$ cat config.mk
export PLATFORM = ihp-sg13g2
export DESIGN_NAME = dit_ifft_8
export DESIGN_NICKNAME = d
export VERILOG_FILES = /design/src/rtl/dit_ifft_8.sv
export SDC_FILE = /design/constraint.sdc
export NUM_CORES = 2
export LEC_CHECK = 0
export BUFFER_PORTS_ARGS = -buffer_cell sg13g2_buf_2
export CAP_MARGIN = 40
export CELL_PAD_IN_SITES_DETAIL_PLACEMENT = 0
export CELL_PAD_IN_SITES_GLOBAL_PLACEMENT = 2
export CORE_MARGIN = 17
export CORE_UTILIZATION = 35
export CTS_BUF_LIST = sg13g2_buf_16
export DETAILED_ROUTE_END_ITERATION = 8
export GPL_ROUTABILITY_DRIVEN = 0
export MAX_ROUTING_LAYER = Metal4
export PLACE_DENSITY = 0.79
export SLEW_MARGIN = 0
export SYNTH_ARGS = -nofsm -noshare
export SYNTH_HDL_FRONTEND = slang
export SYNTH_SLANG_ARGS = --single-unit
$ cat constraint.sdc
create_clock -name clk -period 70.1 [get_ports clk]
set_clock_uncertainty 0.15 [all_clocks]
set_input_delay 14.02 -clock clk [delete_from_list [all_inputs] [get_ports clk]]
set_output_delay 14.02 -clock clk [all_outputs]
set_load 0.05 [all_outputs]
$ cat src/rtl/dit_ifft_8.sv
// 8-point radix-2 DIT inverse FFT on Q4.12 complex samples: halves every stage, 3-cycle latency, one frame per cycle.
// Build option: define IFFT_ROUND_EN to round each per-stage halving half-up instead of truncating toward -inf.
module dit_ifft_8 #(
  parameter int DW = 16,
  parameter int FB = 12
) (
  input  logic                 clk,
  input  logic                 reset,
  input  logic                 in_valid,
  input  logic signed [DW-1:0] x [0:7][0:1],
  output logic                 out_valid,
  output logic signed [DW-1:0] y [0:7][0:1]
);

  localparam int SW = 18;
  localparam logic signed [SW-1:0] SAT_MAX = SW'(2**(DW-1) - 1);
  localparam logic signed [SW-1:0] SAT_MIN = SW'(-(2**(DW-1)));
  localparam logic signed [DW-1:0] ONE     = DW'(1 << FB);
  localparam logic signed [DW-1:0] R707    = DW'(2896);

  typedef struct packed {
    logic signed [DW-1:0] re;
    logic signed [DW-1:0] im;
  } cplx_t;

  typedef struct packed {
    cplx_t a;
    cplx_t b;
  } pair_t;

  // Conjugate twiddles W8^-k for k = 0..3
  function automatic cplx_t tw(input logic [1:0] k);
    cplx_t w;
    w.re = '0;
    w.im = '0;
    case (k)
      2'd0: w.re = ONE;
      2'd1: begin
        w.re = R707;
        w.im = R707;
      end
      2'd2: w.im = ONE;
      default: begin
        w.re = -R707;
        w.im = R707;
      end
    endcase
    return w;
  endfunction

  function automatic logic signed [SW-1:0] mshift(input logic signed [DW-1:0] w,
                                                  input logic signed [DW-1:0] b);
    logic signed [2*DW-1:0] p;
    p = w * b;
    return SW'(p >>> FB);
  endfunction

  function automatic logic signed [SW-1:0] sext(input logic signed [DW-1:0] v);
    return SW'(v);
  endfunction

  function automatic logic signed [DW-1:0] halve_sat(input logic signed [SW-1:0] s);
    logic signed [SW-1:0] h;
`ifdef IFFT_ROUND_EN
    h = (s + SW'(1)) >>> 1;
`else
    h = s >>> 1;
`endif
    if (h > SAT_MAX) begin
      return {1'b0, {(DW-1){1'b1}}};
    end else if (h < SAT_MIN) begin
      return {1'b1, {(DW-1){1'b0}}};
    end
    return h[DW-1:0];
  endfunction

  function automatic pair_t bfly(input cplx_t a, input cplx_t b, input cplx_t w);
    logic signed [SW-1:0] wb_re;
    logic signed [SW-1:0] wb_im;
    pair_t r;
    wb_re  = mshift(w.re, b.re) - mshift(w.im, b.im);
    wb_im  = mshift(w.re, b.im) + mshift(w.im, b.re);
    r.a.re = halve_sat(sext(a.re) + wb_re);
    r.a.im = halve_sat(sext(a.im) + wb_im);
    r.b.re = halve_sat(sext(a.re) - wb_re);
    r.b.im = halve_sat(sext(a.im) - wb_im);
    return r;
  endfunction

  function automatic logic [2:0] bitrev3(input logic [2:0] i);
    return {i[0], i[1], i[2]};
  endfunction

  cplx_t r0_q [8];
  cplx_t r0_d [8];
  cplx_t s1_q [8];
  cplx_t s1_d [8];
  cplx_t s2_q [8];
  cplx_t s2_d [8];
  cplx_t y_q  [8];
  cplx_t y_d  [8];
  logic  v0_q;
  logic  v1_q;
  logic  v2_q;
  logic  out_valid_q;

  // Input rank: bit-reversed capture, only on accepted frames
  always_comb begin
    for (int k = 0; k < 8; k++) begin
      r0_d[k] = r0_q[k];
      if (in_valid) begin
        r0_d[k].re = x[bitrev3(3'(k))][0];
        r0_d[k].im = x[bitrev3(3'(k))][1];
      end
    end
  end

  // Butterfly stages of span 1, 2 and 4; the last one loads y only with a valid frame
  always_comb begin
    pair_t p;
    p = '0;
    for (int g = 0; g < 4; g++) begin
      p             = bfly(r0_q[2*g], r0_q[2*g+1], tw(2'd0));
      s1_d[2*g]     = p.a;
      s1_d[2*g+1]   = p.b;
    end
    for (int g = 0; g < 2; g++) begin
      for (int j = 0; j < 2; j++) begin
        p               = bfly(s1_q[4*g+j], s1_q[4*g+j+2], tw(2'(2*j)));
        s2_d[4*g+j]     = p.a;
        s2_d[4*g+j+2]   = p.b;
      end
    end
    for (int j = 0; j < 4; j++) begin
      p         = bfly(s2_q[j], s2_q[j+4], tw(2'(j)));
      y_d[j]    = y_q[j];
      y_d[j+4]  = y_q[j+4];
      if (v2_q) begin
        y_d[j]   = p.a;
        y_d[j+4] = p.b;
      end
    end
  end

  always_ff @(posedge clk or posedge reset) begin
    if (reset) begin
      for (int k = 0; k < 8; k++) begin
        r0_q[k] <= '0;
        s1_q[k] <= '0;
        s2_q[k] <= '0;
        y_q[k]  <= '0;
      end
      v0_q        <= 1'b0;
      v1_q        <= 1'b0;
      v2_q        <= 1'b0;
      out_valid_q <= 1'b0;
    end else begin
      r0_q        <= r0_d;
      s1_q        <= s1_d;
      s2_q        <= s2_d;
      y_q         <= y_d;
      v0_q        <= in_valid;
      v1_q        <= v0_q;
      v2_q        <= v1_q;
      out_valid_q <= v2_q;
    end
  end

  assign out_valid = out_valid_q;

  always_comb begin
    for (int k = 0; k < 8; k++) begin
      y[k][0] = y_q[k].re;
      y[k][1] = y_q[k].im;
    end
  end

endmodule

# Word-level counts from Yosys, hierarchy flattened
# Index checks and enable logic that the tools add are counted.
[word_totals]
register_bits = 1028
in_bits = 259
wordCells = 465
[op_classes]
add_sub_neg = 55
mul = 6
magnitude_cmp = 96
mux = 240
[op_table]
columns = ["operator", "n"]
rows = [
  ["$mux W16", 144],
  ["$gt A16 B16 Y1 const B", 34],
  ["$lt A16 B16 Y1 const B", 34],
  ["$add A16 B16 Y17", 17],
  ["$sub A16 B16 Y17", 17],
  ["$gt A17 B16 Y1 const B", 14],
  ["$lt A17 B16 Y1 const B", 14],
  ["$mul A9 B16 Y25 const A", 6],
  ["$mux W1", 96],
  ["$add A16 B18 Y18", 4],
  ["$sub A16 B18 Y18", 4],
  ["$add A16 B17 Y18", 3],
  ["$sub A16 B17 Y18", 3],
  ["$sub A1 B16 Y17 const A", 3],
  ["$add A17 B17 Y18", 2],
  ["$sub A17 B17 Y18", 2],
]

# Depth between registers and ports, before layout
[logic_depth]
word_depth = 7
depth_mapped = 47
mapped_depth_nobuf = 30

# Worst setup path after synthesis
# Ideal clock, no wire load.
[synth_path]
path_kind = "input to register"
startpoint = "input in_valid"
endpoint = "register r0_q[100] (netlist bit)"
arrival_time_ns = 14.708
t_required_ns = 69.828
path_slack_ns = 55.120
cell_stages = 5
cell_sequence = "buf_1 buf_1 buf_1 buf_1 mux2_1"
[synth_rtl]
columns = ["element", "line_no", "source"]
rows = [
  ["from (decl)", "9", "input logic in_valid,"],
  ["to (signal assigned)", "158", "r0_q <= r0_d;"],
  ["to (decl)", "94", "cplx_t r0_q [8];"],
]
# No word-level cell between the ends.

==> reports/results.txt <==
Max Used Layer -> Metal4
Crit path arrival time -> 16720 ps
Chip width -> 687.3 um
H-tree Lvls -> 5
Metal2 Wirelength -> 173700 um
Initial Utilization -> 35.19%
Root Driver -> buf_16
TritonCTS clock tree -> done
GRT Total Usage -> 13.16%
FF+latch count, synth -> 1028
Failing checks -> max-fanout violations
Layout cell share with drive strength beyond 1 -> 7.715%
DRC viols -> 0
Post-CTS setup buffers -> 0
Vias -> 67509
Largest net degree at the start of global routing -> 17
CP Launch Type -> input pin
DIE AREA -> 472400 um^2
Slowest cell on crit path -> buf_1
Final setup fails -> 0
Crit path buf inv count -> 12
Commonest non-fill, non-tap cell in the layout -> xnor2_1
WL Metal4 -> 9694 um
Syn_area_per_cell -> 13.95 um^2
Max Cap Viol -> 0
Wire length on Metal3 -> 180900 um
HPWL Detailed -> 309600 um
Post-synthesis sequential area ratio -> 33.72%
CTS Buffer Depth -> 4
Hold Path Class -> flip-flop to flip-flop
Sum Neg Setup Slack -> 0 ps
Syn_nets -> 10968
Row count -> 172
FMAX -> 0.06021 GHz
Warnings, synthesis -> 1
Crit-path max cell delay -> 300 ps
Crit-path max FO -> 8
Minimum clock period -> 16610 ps
Area growth, synth to finish -> 2.328%
Critical-path cell list -> buf_2 > inv_1 > buf_1 > buf_1 > buf_1 > buf_1 > buf_1 > buf_1 > buf_1 > buf_1 > buf_1 > buf_1
DRT iter0 DRCs -> 3744
Outcome -> finished with violations
Post-CTS sizing -> 0
Gate Count Post-Synth -> 10709
CTS buffer count -> 178
Core area -> 424400 um^2
CTS Hold Bufs -> 0
Vias in the first global route -> 68394
IO Pins -> 516
Post-Syn Area -> 149400 um^2
Final Cycle Share -> 23.69%
RSZ-0062 raised after global routing -> no
Routed WL per cell -> 34.85 um
Sink Count -> 1028
Drt first pass iters -> 5
PortBufs -> 515
Initial antenna violation count -> 22
Crit-path leading delay family -> buffers and inverters
Clock slew seen by the registers of the worst setup and hold paths -> 20 ps
Hold Fails Final Rpt -> 0
Critical path data required time -> 70210 ps
Die Y-Extent -> 687.3 um
DR vias/cell -> 6.458
Detail Route Antenna Nets -> 0
Fillcell total -> 27139
CP Capture Type -> async pin
Clk Latency, worst-skew pair -> 430 ps
Max_slew headroom -> 74.67%
Well tap count -> 0
Most used cell, CP -> buf_1
First-pass GRT wire length -> 520900 um
Post-synth cell types -> 41
Most frequent cells in the layout -> 1229 x xnor2_1, 1028 x dfrbpq_1, 1000 x o21ai_1, 921 x nand2_1, 786 x nor2_1
Slew Viols, Final -> 0
Setup CP Type -> input pin to async pin
Worst slew pin tran -> 635.1 ps
Fin nets -> 10705
Max-fanout violation count -> 1
Final wirelength -> 364300 um
Grt ovf -> 0
## layer usage
layer   GRT usage, %  vias up
Metal2         20.89    31443
Metal1             -    34781
Metal4        0.1506        0
Metal5             -        -
Metal3         17.44     1285
## metrics by stage
stage | hold slack (ps) | instance area (um^2) | util (%) | instances | worst slack, ps
after floorplan | 33.58 | 149400 | - | 10709 | 38510
after global placement | 34.98 | 144700 | 34.09 | 10266 | 53050
after detailed placement | 34.22 | 144700 | 34.09 | 10266 | 52990
after CTS | 43.31 | 152800 | 36.00 | 10447 | 53530
after global routing | 44.48 | 152800 | 36.01 | 10450 | 53390
final | 41.37 | 152900 | 36.01 | 10454 | 53490
## path summary, 6_finish.rpt
path,start,slack [ps],cells past startpoint,end
worst max-delay path,reset,53490,12,y[64]
worst min-delay path,v0_q,40,0,v1_q
worst max register to register,s2_q[24],63130,32,y[135]
worst min register to register,v0_q,40,0,v1_q
max in group clk,in_valid,54280,9,r0_q[81]
min in group asynchronous,reset,13860,2,r0_q[40]
## final cells by class
cell class / count / area (um^2) / area share (%)
multi-input cells: 7607 / 82600 / 54.04
flip-flops and latches: 1028 / 50360 / 32.95
repair buffers: 1038 / 8468 / 5.540
clock buffers: 179 / 8119 / 5.312
inverters: 593 / 3255 / 2.130
diodes: 7 / 38.10 / 0.02493
clock inverters: 2 / 14.52 / 0.009496
## worst register-to-register path: cells and delay by family, from the launching register on
kind            cells  stage delay, ps
xor+xnor            4            1040
compound gates     15            3340
flops               1             190
buf+inv             4             840
simple gates        9            1260
## cells by family (layout without fill, tap and decap cells)
logic type      after synthesis  in the layout  share of synthesized area [%]
compound gates             2456           2456                          16.82
xor+xnor                   1801           1801                          17.50
buf+inv                    2074           1812                          10.99
flops                      1028           1028                          33.72
mux                         344            344                          4.179
other cells                   0              7                              0
simple gates               3006           3006                          16.79
## sequential cells by signal (all words and copies together) (netlist names)
signal / flops
r0_q: 256
s1_q: 256
s2_q: 256
y: 256
out_valid: 1
v0_q: 1
v1_q: 1
v2_q: 1
## Yosys cell counts, drive strengths merged
| cell | number | area [um^2] |
|---|---|---|
| or2 | 106 | 963.4 |
| and4 | 22 | 319.3 |
| a221oi | 137 | 1989 |
| nor4 | 41 | 500.8 |
| a21oi | 744 | 7092 |
| nand2 | 927 | 6750 |
| a22oi | 182 | 1974 |
| nor3 | 138 | 1303 |
| nand2b | 284 | 2582 |
| or4 | 9 | 130.6 |
| xor2 | 572 | 8303 |
| nand4 | 53 | 577.0 |
| and2 | 148 | 1343 |
| or3 | 33 | 419.1 |
| o21ai | 1000 | 9072 |
| inv | 593 | 3255 |
| nand3 | 180 | 1633 |
| nor2 | 795 | 5802 |
| xnor2 | 1229 | 17840 |
| nor2b | 187 | 1704 |
| mux2 | 344 | 6242 |
| nand3b | 47 | 596.9 |
| dfrbpq | 1028 | 50360 |
| a21o | 393 | 4997 |
| buf | 1481 | 13160 |
| and3 | 36 | 457.2 |
Power is not shown: default switching activity piles up to over one toggle a cycle in this logic, so the estimate is an artifact.
